File: config.mk
export PLATFORM = asap7
export DESIGN_NAME = fdc_meter
export DESIGN_NICKNAME = d
export VERILOG_FILES = /design/src/rtl/fdc_pkg.sv /design/src/rtl/fdc_sync_edge.sv /design/src/rtl/fdc_meter.sv
export SDC_FILE = /design/constraint.sdc
export NUM_CORES = 1
export LEC_CHECK = 0
export BUFFER_PORTS_ARGS = -buffer_cell BUFx4_ASAP7_75t_R
export CORE_ASPECT_RATIO = 1.4
export CORE_MARGIN = 2
export CORE_UTILIZATION = 35
export CORNER = BC
export CTS_CLUSTER_DIAMETER = 15
export CTS_CLUSTER_SIZE = 25
export DETAILED_ROUTE_END_ITERATION = 6
export MAX_ROUTING_LAYER = M5
export PLACE_DENSITY = 0.56
export REMOVE_ABC_BUFFERS = 1
export SLEW_MARGIN = 20
export SYNTH_ARGS = -nofsm -noshare
export SYNTH_HDL_FRONTEND = slang
export SYNTH_HIERARCHICAL = 1
export SYNTH_MINIMUM_KEEP_SIZE = 0
export SYNTH_SLANG_ARGS = --single-unit
File: constraint.sdc
# times in ps, capacitances in fF
create_clock -name clk -period 240 [get_ports clk]
set_input_delay 24 -clock clk [delete_from_list [all_inputs] [get_ports clk]]
set_output_delay 24 -clock clk [all_outputs]
set_load 1 [all_outputs]
File: src/rtl/fdc_pkg.sv
// Shared types, default parameters and the saturating increment used by fdc_meter.
package fdc_pkg;

  typedef enum logic [1:0] {
    IDLE  = 2'd0,
    ARM   = 2'd1,
    COUNT = 2'd2,
    DONE  = 2'd3
  } fdc_state_e;

  localparam int NCH_DEF         = 2;
  localparam int CNT_W_DEF       = 16;
  localparam int GATE_W_DEF      = 8;
  localparam int SYNC_STAGES_DEF = 2;

  // Working width of sat_inc; counters up to this width are supported.
  localparam int SAT_W = 64;

  // Increment that sticks at max_val. Callers can detect saturation by
  // comparing the returned value with the input.
  function automatic logic [SAT_W-1:0] sat_inc(input logic [SAT_W-1:0] cnt,
                                               input logic [SAT_W-1:0] max_val);
    if (cnt >= max_val) begin
      return max_val;
    end
    return cnt + SAT_W'(1);
  endfunction

endpackage

File: src/rtl/fdc_sync_edge.sv
// Multi-flop synchroniser for one asynchronous pin plus a rising-edge detector.
module fdc_sync_edge
  import fdc_pkg::*;
#(
  parameter int SYNC_STAGES = SYNC_STAGES_DEF
) (
  input  logic clk,
  input  logic rst_n,
  input  logic din,
  output logic rise
);

  logic [SYNC_STAGES-1:0] sync_q;
  logic                   last_q;

  // Shift the pin through the synchroniser and keep the previous synced level.
  always_ff @(posedge clk) begin
    if (!rst_n) begin
      sync_q <= '0;
      last_q <= 1'b0;
    end else begin
      sync_q <= {sync_q[SYNC_STAGES-2:0], din};
      last_q <= sync_q[SYNC_STAGES-1];
    end
  end

  // One-clk pulse on the first cycle the synced level is seen high.
  assign rise = sync_q[SYNC_STAGES-1] & ~last_q;

endmodule

File: src/rtl/fdc_meter.sv
// Frequency-to-digital converter: counts rising edges of one selected VCO
// input over a programmable number of reference periods and publishes a
// saturating count with a valid strobe. Single-shot or back-to-back windows.
module fdc_meter
  import fdc_pkg::*;
#(
  parameter  int NCH         = NCH_DEF,
  parameter  int CNT_W       = CNT_W_DEF,
  parameter  int GATE_W      = GATE_W_DEF,
  parameter  int SYNC_STAGES = SYNC_STAGES_DEF,
  localparam int SEL_W       = (NCH > 1) ? $clog2(NCH) : 1
) (
  input  logic              clk,
  input  logic              rst_n,
  input  logic [NCH-1:0]    vco_in,
  input  logic              ref_in,
  input  logic [SEL_W-1:0]  ch_sel,
  input  logic [GATE_W-1:0] gate_len,
  input  logic              cont,
  input  logic              start,
  input  logic              abort,
  output logic              busy,
  output logic [CNT_W-1:0]  result,
  output logic              result_valid,
  output logic              overflow
);

  localparam logic [CNT_W-1:0] CNT_MAX = '1;

  fdc_state_e        state, state_nxt;
  logic              load_sh;
  logic [SEL_W-1:0]  ch_sh;
  logic [GATE_W-1:0] gate_sh;
  logic              cont_sh;
  logic [CNT_W-1:0]  cnt, cnt_nxt;
  logic              sat_flag, sat_nxt;
  logic [GATE_W-1:0] remaining;
  logic [NCH-1:0]    vco_rise;
  logic              ref_rise;
  logic              vco_hit;
  logic              close_win;
  logic [SAT_W-1:0]  cnt_sat;

  // ---- input sampling: asynchronous pins into the clk domain ----
  for (genvar g = 0; g < NCH; g++) begin : g_vco_sync
    fdc_sync_edge #(.SYNC_STAGES(SYNC_STAGES)) u_sync (
      .clk  (clk),
      .rst_n(rst_n),
      .din  (vco_in[g]),
      .rise (vco_rise[g])
    );
  end

  fdc_sync_edge #(.SYNC_STAGES(SYNC_STAGES)) u_ref_sync (
    .clk  (clk),
    .rst_n(rst_n),
    .din  (ref_in),
    .rise (ref_rise)
  );

  // ---- control: window state machine ----
  assign vco_hit   = vco_rise[ch_sh];
  assign close_win = ref_rise && (remaining == GATE_W'(1));

  // State register; reset and abort both land in IDLE.
  always_ff @(posedge clk) begin
    if (!rst_n) begin
      state <= IDLE;
    end else begin
      state <= state_nxt;
    end
  end

  // Next-state decode; abort overrides every transition.
  always_comb begin
    state_nxt = state;
    case (state)
      IDLE:    if (start) state_nxt = ARM;
      ARM:     if (ref_rise) state_nxt = COUNT;
      COUNT:   if (close_win) state_nxt = DONE;
      DONE:    state_nxt = cont_sh ? COUNT : IDLE;
      default: state_nxt = IDLE;
    endcase
    if (abort) begin
      state_nxt = IDLE;
    end
  end

  assign load_sh      = (state == IDLE) && (state_nxt == ARM);
  assign busy         = (state != IDLE);
  assign result_valid = (state == DONE);

  // ---- count datapath: saturating edge counter ----
  assign cnt_sat = sat_inc(SAT_W'(cnt), SAT_W'(CNT_MAX));

  // Count the selected edge; an unchanged increment means the counter is pinned.
  always_comb begin
    cnt_nxt = cnt;
    sat_nxt = sat_flag;
    if (vco_hit) begin
      cnt_nxt = cnt_sat[CNT_W-1:0];
      sat_nxt = sat_flag | (cnt_sat == SAT_W'(cnt));
    end
  end

  // Shadow capture at start, window counter and gate countdown.
  always_ff @(posedge clk) begin
    if (load_sh) begin
      ch_sh   <= (int'(ch_sel) < NCH) ? ch_sel : '0;
      gate_sh <= (gate_len == '0) ? GATE_W'(1) : gate_len;
      cont_sh <= cont;
    end
    case (state)
      ARM: begin
        if (ref_rise) begin
          cnt       <= '0;
          sat_flag  <= 1'b0;
          remaining <= gate_sh;
        end
      end
      COUNT: begin
        cnt      <= cnt_nxt;
        sat_flag <= sat_nxt;
        if (ref_rise) begin
          remaining <= remaining - GATE_W'(1);
        end
      end
      DONE: begin
        // The closing ref edge already opened the next window; an edge seen
        // now is its first count.
        cnt       <= CNT_W'(vco_hit);
        sat_flag  <= 1'b0;
        remaining <= gate_sh;
      end
      default: ;
    endcase
  end

  // ---- publish: result and overflow captured as the window closes ----
  // Loaded on the COUNT->DONE step so the closing-cycle edge is included.
  always_ff @(posedge clk) begin
    if (!rst_n) begin
      result   <= '0;
      overflow <= 1'b0;
    end else if ((state == COUNT) && (state_nxt == DONE)) begin
      result   <= cnt_nxt;
      overflow <= sat_nxt;
    end
  end

endmodule

* Yosys cells after proc, flatten, opt, wreduce, memory -nomap -nowiden *
Cells that the tools add are included.

storage, ports and cells
  flip-flop bits (word level) = 63
  bits of input ports = 17
  output and inout port bits = 19

operators by class
  $add $sub $neg = 2
  $lt $le $gt $ge = 2
  eq/ne operators = 9
  muxes and demuxes = 20
  bitwise operators = 7
  reductions and logical operators = 9

operators with widths
  kind                                                  count
  2-to-1 mux 64 bit                                     2
  equality test 64 x 16 -> 1 bit                        1
  one-hot mux 16 bit (3 select lines)                   1
  2-to-1 mux 16 bit                                     2
  one-hot mux 8 bit (3 select lines)                    1
  adder 16 x 1 -> 17 bit (second input constant)        1
  >= comparator 16 bit (second input constant)          1
  2-to-1 mux 8 bit                                      2
  2-to-1 mux 2 bit                                      5
  equality test 8 x 1 -> 1 bit (second input constant)  1
  logical NOT 8 bit                                     1
  one-hot mux 2 bit (4 select lines)                    1
  subtractor 8 x 1 -> 8 bit (second input constant)     1
  equality test 2 bit (second input constant)           3
  2-to-1 mux 1 bit                                      5
  equality test 2 x 1 -> 1 bit (second input constant)  2
  != test 2 bit (second input constant)                 2
  bitwise AND 1 bit                                     3
  logical AND 1 bit                                     3
  NOT 1 bit                                             3
  one-hot mux 1 bit (3 select lines)                    1
  AND reduction 3 bit                                   1
  nonzero test 3 bit                                    1
  logical NOT 2 bit                                     1
  other kinds (4)                                       4

* Longest topological paths before layout *
Gate-level depths: netlist of run 1.

  depth in word-level cells = 8
  gate-level depth with buffers = 10

* Hierarchy *
Netlist of run 1, hierarchy kept.

modules (own cells, without submodules)
  module         instances  cells each  area each (um^2)  seq. area each (um^2)
  fdc_meter      1          310         39.541            15.746
  fdc_sync_edge  3          9           1.560             0.875

* Least setup slack after synthesis of run 1 *
No wires, ideal clock.

  path kind = reg2reg
  from = reg cnt[8]
  to = reg result[9]
  data arrival time = 198.4 ps
  setup slack = 26.3 ps
  cell stages (with the launch flop) = 6
  cell sequence = DFFHQNx1 > OR4x2 > OR5x1 > NOR3x1 > OA21x2 > AO32x2

on the way
  word-level cells in the longest chain between the ends = 4
  elaborated cells on any way between the ends = 5

RTL lines
  element                   line              source
  start: declaration        fdc_meter.sv:35   logic [CNT_W-1:0] cnt, cnt_nxt;
  start signal: assignment  fdc_meter.sv:122  cnt <= cnt_nxt;
  start signal: assignment  fdc_meter.sv:131  cnt <= CNT_W'(vco_hit);
  >= comparator 16 bit      fdc_pkg.sv:23     if (cnt >= max_val) begin
  2-to-1 mux 1 bit          fdc_pkg.sv:23
  2-to-1 mux 64 bit (*)     fdc_pkg.sv:26     return cnt + SAT_W'(1);
  2-to-1 mux 16 bit (*)     fdc_meter.sv:100  if (vco_hit) begin
  end signal: assignment    fdc_meter.sv:146  result <= cnt_nxt;
  end: declaration          fdc_meter.sv:23   output logic [CNT_W-1:0] result,

Every way passes the cells marked *; elsewhere a longest branch is shown, timed or not.
A chain may end at the register's enable or synchronous reset.

* Worst setup path after layout of run 1 *
  from = reg g_vco_sync[1].u_sync.sync_q[1]
  to = reg result[6]

on the way
  word-level cells in the longest chain between the ends = 4

RTL lines
  element                                               line                 source
  start: declaration                                    fdc_sync_edge.sv:13  logic [SYNC_STAGES-1:0] sync_q;
  start signal: assignment                              fdc_sync_edge.sv:22  sync_q <= {sync_q[SYNC_STAGES-2:0], din};
  bitwise AND 1 bit                                     fdc_sync_edge.sv:28  assign rise = sync_q[SYNC_STAGES-1] & ~last_q;
  named net vco_rise[1]                                 fdc_meter.sv:38      logic [NCH-1:0] vco_rise;
  2-to-1 mux 1 bit (not written as such) (2 in series)  fdc_meter.sv:62      assign vco_hit = vco_rise[ch_sh];
  2-to-1 mux 16 bit                                     fdc_meter.sv:100

The timed path passes the listed nets, and every way through them passes these cells. The select of a mux whose other input is x is not followed.

==> results of run 1 <==
cell usage after synthesis (all sizes together):
library cell   n
DFFHQN        63
OA21          25
OR3           14
OAI22          4
OR5            1
INV           53
AOI22          4
NAND2         19
OR4           11
AO32           9
OA211          9
BUF           16
AND3          10
NOR2           7
OA22           1
AND2          23
XOR2           2
OAI21         13
AO21          25
OR2            6
NOR3           2
AOI21          8
AND4           4
AOI221         1
XNOR2          7
kinds of logic after synthesis:
kind of cell	Yosys count	share of synthesized area
flip-flops	63	0.415
AO/OA/AOI/OAI	99	0.245
XOR/XNOR	9	0.0326
buffers and inverters	69	0.0870
AND/OR/NAND/NOR	97	0.220
metrics by stage:
step                      worst slack [ps]  utilization  setup TNS (ps)  hold slack, ps  instance area, um2
final                                 14.1        0.432               0            5.39                52.7
after global routing                  7.41        0.432               0            2.40                52.7
after CTS                             16.2        0.432               0            4.20                52.7
after detailed placement              19.2        0.414               0            37.3                50.4
after global placement                21.7        0.414               0            37.6                50.4
after floorplan                      -37.6            -            -127            23.5                42.7
sequential cells by signal, indices dropped and copies added (netlist names):
signal	count
cnt	16
result	16
gate_sh	8
remaining	8
g_vco_sync.u_sync/sync_q	4
g_vco_sync.u_sync/last_q	2
state	2
u_ref_sync/sync_q	2
ch_sh	1
cont_sh	1
overflow	1
sat_flag	1
u_ref_sync/last_q	1
cell usage in the layout (no fill, tap or decap), types with 6 or more instances in the layout:
master / n
DFFHQNx1: 63
INVx1: 49
BUFx4: 44
OA21x2: 25
AO21x1: 23
NAND2x1: 19
OR3x1: 13
AND2x4: 13
OAI21x1: 13
BUFx3: 13
BUFx2: 12
AND2x2: 10
AND3x1: 10
OR4x1: 9
OA211x2: 9
AOI21x1: 8
AO32x1: 8
NOR2x1: 7
XNOR2x2: 7
OR2x2: 6
power breakdown:
group	leakage, nW	switching (mW)	total (mW)	internal [mW]
Combinational	23.8	0.0699	0.162	0.0917
Sequential	9.88	0.0320	0.490	0.458
Clock	1.08	0.136	0.270	0.134
metal layers:
| metal | GRT usage | vias up | part of all wire |
|---|---|---|---|
| M7 | - | - | 0 |
| M4 | 0.0147 | 22 | 0.061 |
| M1 | - | 1249 | - |
| M6 | - | 0 | 0 |
| M2 | 0.0949 | 1654 | 0.39 |
| M5 | 0.0216 | 0 | 0.032 |
| M3 | 0.100 | 97 | 0.52 |
worst max-delay path: cells and delay by family, from the launching register on:
family	cells	cell delay [ps]
DFF	1	38
buffers and inverters	2	14
AOI/OAI and AO/OA	3	63
and+or+nand+nor	3	94
worst paths after layout:
check | start | to | slack [ps] | depth (start not counted)
max | g_vco_sync[1].u_sync/sync_q[1] | result[6] | 14 | 8
min | vco_in[0] | g_vco_sync[0].u_sync/sync_q[0] | 5 | 3
max reg2reg | g_vco_sync[1].u_sync/sync_q[1] | result[6] | 14 | 8
min reg2reg | result[6] | result[6] | 38 | 1
area by class of cell:
class,instances,area [um2]
Clock buffer,14,1.46
Fill cell,605,69.1
Inverter,53,2.38
Multi-Input combinational cell,205,22.0
Sequential cell,63,18.4
Tap cell,96,2.80
Timing Repair Buffer,60,5.66
==> results.toml, run 1 <==
[sta]
finalSetupViolCount = 0
slew_headroom = 0.804
report.final.hold_viol_count = 0
fin_skew_ps = 2.75
period_minus_slack_ps = 226
rsz0062_at_grt = "false"
slew_viol_final = 0
fmax_mhz = 4430
post-route-period-util = 0.941
worstMarginPinSlew_ps = 62.7

[run]
drv_cap = 0

[critical_path]
critPathMaxStageDelay_ps = 46
worstSetupPathType = "flip-flop to flip-flop"
path_cells = "INVx2, AND2x4, INVx1, OA21x2, OR3x1, OR2x2, AO21x2, OAI22x1"
path_max_fanout = 11
startpoint_type = "flip-flop"
cpMaxStageDelayCell = "OR3x1"
arrival_ps = 260
critPathRequiredTime_ps = 274
worstSetupEndpointType = "flip-flop"

[detailed_routing]
wl_m4_um = 53
dr_total_vias = 3022
drt_iter0_markers = 124
via_per_inst = 6.15
drc = 0
wl_per_cell_um = 1.77
dr_wl_m3_um = 448
drtPass1Iterations = 3
wl_m2_um = 338
wirelength_um = 868
ant_nets = 0

[floorplanning]
num_io_pins = 36
die_x_um = 13.5
start_util = 0.363
rows = 48
die_h_um = 17.3
core_um2 = 122
dieArea_um2 = 234

[synth]
seq_area_frac_synth = 0.415
avgSynthCellArea_um2 = 0.131
ys_seq_elements = 63
synth_area_leaders = "DFFHQNx1, OA21x2, INVx1, AO21x1, AND2x4"
synth_top_cell_by_area = "DFFHQNx1"
syn_area_um2 = 44.2
synth.top_cell.area_share = 0.415
ys_warn_count = 35
synth_cell_types = 34
synth_cells = 337

[global_routing]
grtUsageTotal = 0.0621
grt_pass1_wl_um = 1440
grt_max_degree = 26
grt_overflow = 0
grt_pass1_vias = 2972

[final_layout]
final_cells = 491
nNetsFinal = 409
drive_gt1_frac = 0.397
syn2layout_area_growth_pct = 19.1
antenna_cells = 0

[power]
cellPowerDensity_nw_per_um2 = 17500
p_total_uw = 922
leakage_nw = 34.7
vdd_ir_drop_max_uv = 3840

[clock_tree]
insertion_delay_ps = 46
path_clk_slew_ps = 15
post-cts-setup-buffers = 0
cts_max_level = 3
cts.sinks = 63
cts_buffers = 9
cts_tree = "built"
ctsResizeCount = 0
hold_buffers = 11
clockBufferDepth = 2
clockRootBuffer = "BUFx4"

[placement]
hpwl_um = 655
place.gp.congestion = 0.582
post-place-cells = 466
io_buffers = 35

[status]
outcome = "finished, final reports clean"

[min_path]
hp-class = "primary input to flip-flop"
Power figures use the tool's default switching activity.
==> run 2: changes to the inputs <==
--- a/config.mk
+++ b/config.mk
@@ -6,15 +6,15 @@
 export NUM_CORES = 1
 export LEC_CHECK = 0
 export BUFFER_PORTS_ARGS = -buffer_cell BUFx4_ASAP7_75t_R
-export CORE_ASPECT_RATIO = 1.4
+export CORE_ASPECT_RATIO = 1.75
 export CORE_MARGIN = 2
-export CORE_UTILIZATION = 35
+export CORE_UTILIZATION = 59
 export CORNER = BC
 export CTS_CLUSTER_DIAMETER = 15
 export CTS_CLUSTER_SIZE = 25
 export DETAILED_ROUTE_END_ITERATION = 6
 export MAX_ROUTING_LAYER = M5
-export PLACE_DENSITY = 0.56
+export PLACE_DENSITY = 0.83
 export REMOVE_ABC_BUFFERS = 1
 export SLEW_MARGIN = 20
 export SYNTH_ARGS = -nofsm -noshare
==> run 2 against run 1 <==
  * Via count is 4.5% higher
  * Largest cell class unchanged
  * Non-clock buffer count decreased by 2
  * Final area decreased by 0.25%
  * Sequential power grew 1%
==> results.toml, run 2 (synthesis gave the netlist of run 1 again) <==
[global_routing]
grt_max_degree = 26
grt_pass1_wl_um = 1400
grt_pass1_vias = 3065
grt_overflow = 0
grtUsageTotal = 0.0867

[sta]
slew_headroom = 0.763
rsz0062_at_grt = "false"
fmax_mhz = 4460
slew_viol_final = 0
finalSetupViolCount = 0
period_minus_slack_ps = 224
fin_skew_ps = 2.86
post-route-period-util = 0.935
report.final.hold_viol_count = 0
worstMarginPinSlew_ps = 76.0

[clock_tree]
cts.sinks = 63
cts_tree = "built"
insertion_delay_ps = 46
cts_buffers = 9
post-cts-setup-buffers = 0
clockBufferDepth = 2
path_clk_slew_ps = 16
clockRootBuffer = "BUFx4"
cts_max_level = 3

[power]
leakage_nw = 35.0
pwr-share-clk = 0.347
pwr-share-seq = 0.499
p_int_uw = 745
switchingPower_uw = 247
switching_share = 0.249
p_comb_frac = 0.154
vdd_ir_drop_max_uv = 7110
cellPowerDensity_nw_per_um2 = 18900

[placement]
hpwl_um = 651
post-place-cells = 450
io_buffers = 35
placed_area_um2 = 49.8
place.gp.congestion = 0.589

[floorplanning]
rows = 41
die_h_um = 15.5
die_x_um = 10.5
dieArea_um2 = 163
core_um2 = 71.7
num_io_pins = 36
start_util = 0.616

[detailed_routing]
dr_total_vias = 3158
wl_per_cell_um = 1.81
dr_wl_m3_um = 477
drt_iter0_markers = 48
wl_m4_um = 82
drtPass1Iterations = 4
wirelength_um = 863
drc = 0
ant_nets = 0
via_per_inst = 6.63
wl_m2_um = 267

[critical_path]
path_cells = "INVx2, AND2x4, INVx1, OA21x2, OR3x1, OR2x2, AO21x2, OAI22x1"
r2r_setup_slack_ps = 16
arrival_ps = 258
path_max_fanout = 11
critPathRequiredTime_ps = 274
path_buf_inv = 2
worstSetupPathType = "flip-flop to flip-flop"
cp_top_family = "simple AND/OR/NAND/NOR gates"
critPathMaxStageDelay_ps = 45
worstSetupEndpointType = "flip-flop"
startpoint_type = "flip-flop"
cpMaxStageDelayCell = "OR3x1"

[status]
outcome = "finished, final reports clean"

[final_layout]
drive_gt1_frac = 0.396
final_common_cell = "DFFHQNx1"
antenna_cells = 0
final_cell_mix = "DFFHQNx1, INVx1, BUFx4"
final_cells = 476
final_util = 0.732
largestRegisters = "cnt: 16 flops, result: 16 flops"
nNetsFinal = 407
finalInstanceArea_um2 = 52.5
syn2layout_area_growth_pct = 18.8

[run]
drv_cap = 0

[min_path]
hp-class = "primary input to flip-flop"
run 2: changes by cell type in the layout (fill, tap and decap cells not counted), sizes merged:
cell,delta
BUF,-2
INV,+1
run 2: final timing paths:
kind	start	to	cells past startpoint
worst min register to register	result[1]	result[1]	1
worst min-delay path	vco_in[0]	g_vco_sync[0].u_sync/sync_q[0]	3
worst max register to register	g_vco_sync[1].u_sync/sync_q[1]	result[6]	8
worst max-delay path	g_vco_sync[1].u_sync/sync_q[1]	result[6]	8
run 2: per-stage QoR:
stage / worst slack, ps / power [mW] / TNS [ps] / hold WS [ps]
after floorplan: -37.6 / 0.613 / -127 / 23.5
after global placement: 23.3 / 0.655 / 0 / 36.0
after detailed placement: 19.9 / 0.657 / 0 / 35.9
after CTS: 15.5 / 0.994 / 0 / 3.33
after global routing: 9.08 / 1.02 / 0 / 1.44
final: 15.6 / 0.992 / 0 / 4.98
run 2: power by group through the flow:
| stage | registers, mW | clock network (mW) | logic [mW] |
|---|---|---|---|
| final | 0.495 | 0.344 | 0.153 |
| after global placement | 0.508 | 0 | 0.147 |
| after global routing | 0.498 | 0.360 | 0.159 |
| after floorplan | 0.514 | 0 | 0.0990 |
| after detailed placement | 0.508 | 0 | 0.148 |
| after CTS | 0.495 | 0.347 | 0.152 |
run 2: layer usage:
| layer | GRT usage | share of wire | vias up |
|---|---|---|---|
| M3 | 0.153 | 0.55 | 181 |
| M2 | 0.109 | 0.31 | 1692 |
| M7 | - | 0 | - |
| M6 | - | 0 | 0 |
| M5 | 0.0277 | 0.042 | 0 |
| M1 | - | - | 1246 |
| M4 | 0.0308 | 0.095 | 39 |
run 2: area by class of cell:
class,instances,area [um2]
clock buffer,14,1.90
clock inverter,1,0.0729
fill,349,19.2
inverter,53,2.38
multi-input combinational,205,22.0
sequential,63,18.4
tap,82,2.39
timing repair buffer,58,5.42
run 2: what timing repair did:
item	4_1_cts	5_1_grt
hold buffers	11	0
hold endpoints to repair	11	0
resized for setup	0	0
run 2: worst reg2reg max path: stages (launching register included):
cell and delay, ps:
DFFHQNx1 39, INVx2 10, AND2x4 14, INVx1 5
OA21x2 26, OR3x1 47, OR2x2 35, AO21x2 26
OAI22x1 11
==> run 3: changes to the inputs <==
--- a/config.mk
+++ b/config.mk
@@ -10,6 +10,7 @@
 export CORE_MARGIN = 2
 export CORE_UTILIZATION = 59
 export CORNER = BC
+export CTS_BUF_LIST = BUFx16f_ASAP7_75t_R
 export CTS_CLUSTER_DIAMETER = 15
 export CTS_CLUSTER_SIZE = 25
 export DETAILED_ROUTE_END_ITERATION = 6
==> constraint.sdc (replaced) <==
# times in ps, capacitances in fF
create_clock -name clk -period 250 [get_ports clk]
set_input_delay 25 -clock clk [delete_from_list [all_inputs] [get_ports clk]]
set_output_delay 25 -clock clk [all_outputs]
set_load 1 [all_outputs]
==> run 3 against run 2 <==
  * Largest cell class unchanged
  * Critical path depth did not move
  * First-iteration DRC count decreased by 33%
  * Clock power grew 63%
  * Core utilization grew 1.1 points
  * Maximum frequency down 0.35%
==> results.toml, run 3 (synthesis gave the netlist of run 1 again) <==
[critical_path]
critPathRequiredTime_ps = 274
startpoint_type = "flip-flop"
worstSetupEndpointType = "flip-flop"
reg2reg_depth = 8
arrival_ps = 249
crit_start = "g_vco_sync[1].u_sync/sync_q[1]"
cp-endpoint = "result[6]"
worstSetupPathType = "flip-flop to flip-flop"
r2r_end = "result[6]"
r2r_setup_slack_ps = 25
path_max_fanout = 11
timing.rr.start = "g_vco_sync[1].u_sync/sync_q[1]"

[clock_tree]
cts_tree = "built"
post-cts-setup-buffers = 0
path_clk_slew_ps = 8
clockRootBuffer = "BUFx16f"
ctsResizeCount = 0
clockBufferDepth = 2
hold_buffers = 0
insertion_delay_ps = 37
cts_buffers = 9
cts.sinks = 63
cts_max_level = 3

[sta]
report.final.hold_viol_count = 0
rsz0062_at_grt = "false"
holdWs_ps = 5.25
fin_setup_tns_ps = 0
fin_skew_ps = 2.65
finalSetupViolCount = 0
worstMarginPinSlew_ps = 60.1
fmax_mhz = 4440
period_minus_slack_ps = 225
slew_headroom = 0.812
post-route-period-util = 0.901
slew_viol_final = 0

[detailed_routing]
drc = 0
dr_total_vias = 3089
drt_iter0_markers = 32
drtPass1Iterations = 4
ant_nets = 0
wirelength_um = 872
via_per_inst = 6.64
wl_per_cell_um = 1.88

[min_path]
hold_start = "vco_in[0]"
hp-class = "primary input to flip-flop"

[floorplanning]
num_io_pins = 36
die_x_um = 10.5
dieArea_um2 = 163
core_um2 = 71.7
die_h_um = 15.5
start_util = 0.616
rows = 41

[power]
vdd_ir_drop_max_uv = 6950
switching_share = 0.243
p_comb_frac = 0.118
pwr-share-clk = 0.475
switchingPower_uw = 287
p_int_uw = 894
pwr-share-seq = 0.408
leakage_nw = 36.5
cellPowerDensity_nw_per_um2 = 22100

[global_routing]
grt_pass1_vias = 3004
grt_pass1_wl_um = 1400
grt_max_degree = 26
grtUsageTotal = 0.0878
grt_overflow = 0

[final_layout]
final_cell_mix = "DFFHQNx1, INVx1, BUFx4"
antenna_cells = 0
drive_gt1_frac = 0.379
syn2layout_area_growth_pct = 20.6
final_cells = 465
final_common_cell = "DFFHQNx1"
largestRegisters = "cnt: 16 flops, result: 16 flops"
final_util = 0.744
nNetsFinal = 396

[status]
outcome = "finished, final reports clean"

[placement]
post-place-cells = 450
place.gp.congestion = 0.592
io_buffers = 35
hpwl_um = 662

[run]
drv_cap = 0
==> run 3: area by class of cell <==
| class | instances | area [um2] |
|---|---|---|
| Inverter | 53 | 2.38 |
| Clock inverter | 5 | 0.379 |
| Sequential cell | 63 | 18.4 |
| Timing Repair Buffer | 47 | 4.62 |
| Clock buffer | 10 | 3.21 |
| Tap cell | 82 | 2.39 |
| Multi-Input combinational cell | 205 | 22.0 |
| Fill cell | 350 | 18.4 |
==> run 3: worst min path at each step <==
stage          depth (start not counted)  slack (ps)                              to
3_5_place_dp                           1          36                       result[1]
2_1_floorplan                          1          24                      result[11]
4_1_cts                                2           4  g_vco_sync[0].u_sync/sync_q[0]
5_1_grt                                2           3            u_ref_sync/sync_q[0]
6_report                               2           5  g_vco_sync[0].u_sync/sync_q[0]
3_3_place_gp                           1          36                       result[1]
==> run 3: per-stage QoR <==
step | total power [mW] | setup slack, ps | area, um2
2_1_floorplan | 0.589 | -27.6 | 42.7
3_3_place_gp | 0.625 | 32.6 | 49.8
3_5_place_dp | 0.628 | 29.9 | 49.8
4_1_cts | 1.18 | 26.9 | 53.3
5_1_grt | 1.20 | 15.3 | 53.3
6_report | 1.18 | 24.8 | 53.3
==> run 3: per-layer routing <==
| metal | vias to the layer above | share of wire | routed length [um] | GRT usage |
|---|---|---|---|---|
| M7 | - | 0 | 0 | - |
| M6 | 0 | 0 | 0 | - |
| M5 | 0 | 0.028 | 24 | 0.0243 |
| M4 | 25 | 0.069 | 60 | 0.0213 |
| M3 | 172 | 0.57 | 501 | 0.161 |
| M2 | 1668 | 0.33 | 286 | 0.115 |
| M1 | 1224 | - | - | - |
==> run 3: critical path, stage by stage (launching register included) <==
cell and delay, ps:
DFFHQNx1 36, INVx2 10, AND2x4 14, INVx1 5, OA21x2 26, OR3x1 45
OR2x2 34, AO21x2 26, OAI22x1 11
==> run 3: power by group through the flow <==
stage	sequential, mW	clock (mW)	combinational (mW)
after global placement	0.489	0	0.136
after detailed placement	0.490	0	0.138
after CTS	0.482	0.562	0.138
final	0.482	0.560	0.139
after global routing	0.483	0.575	0.144
after floorplan	0.494	0	0.0951
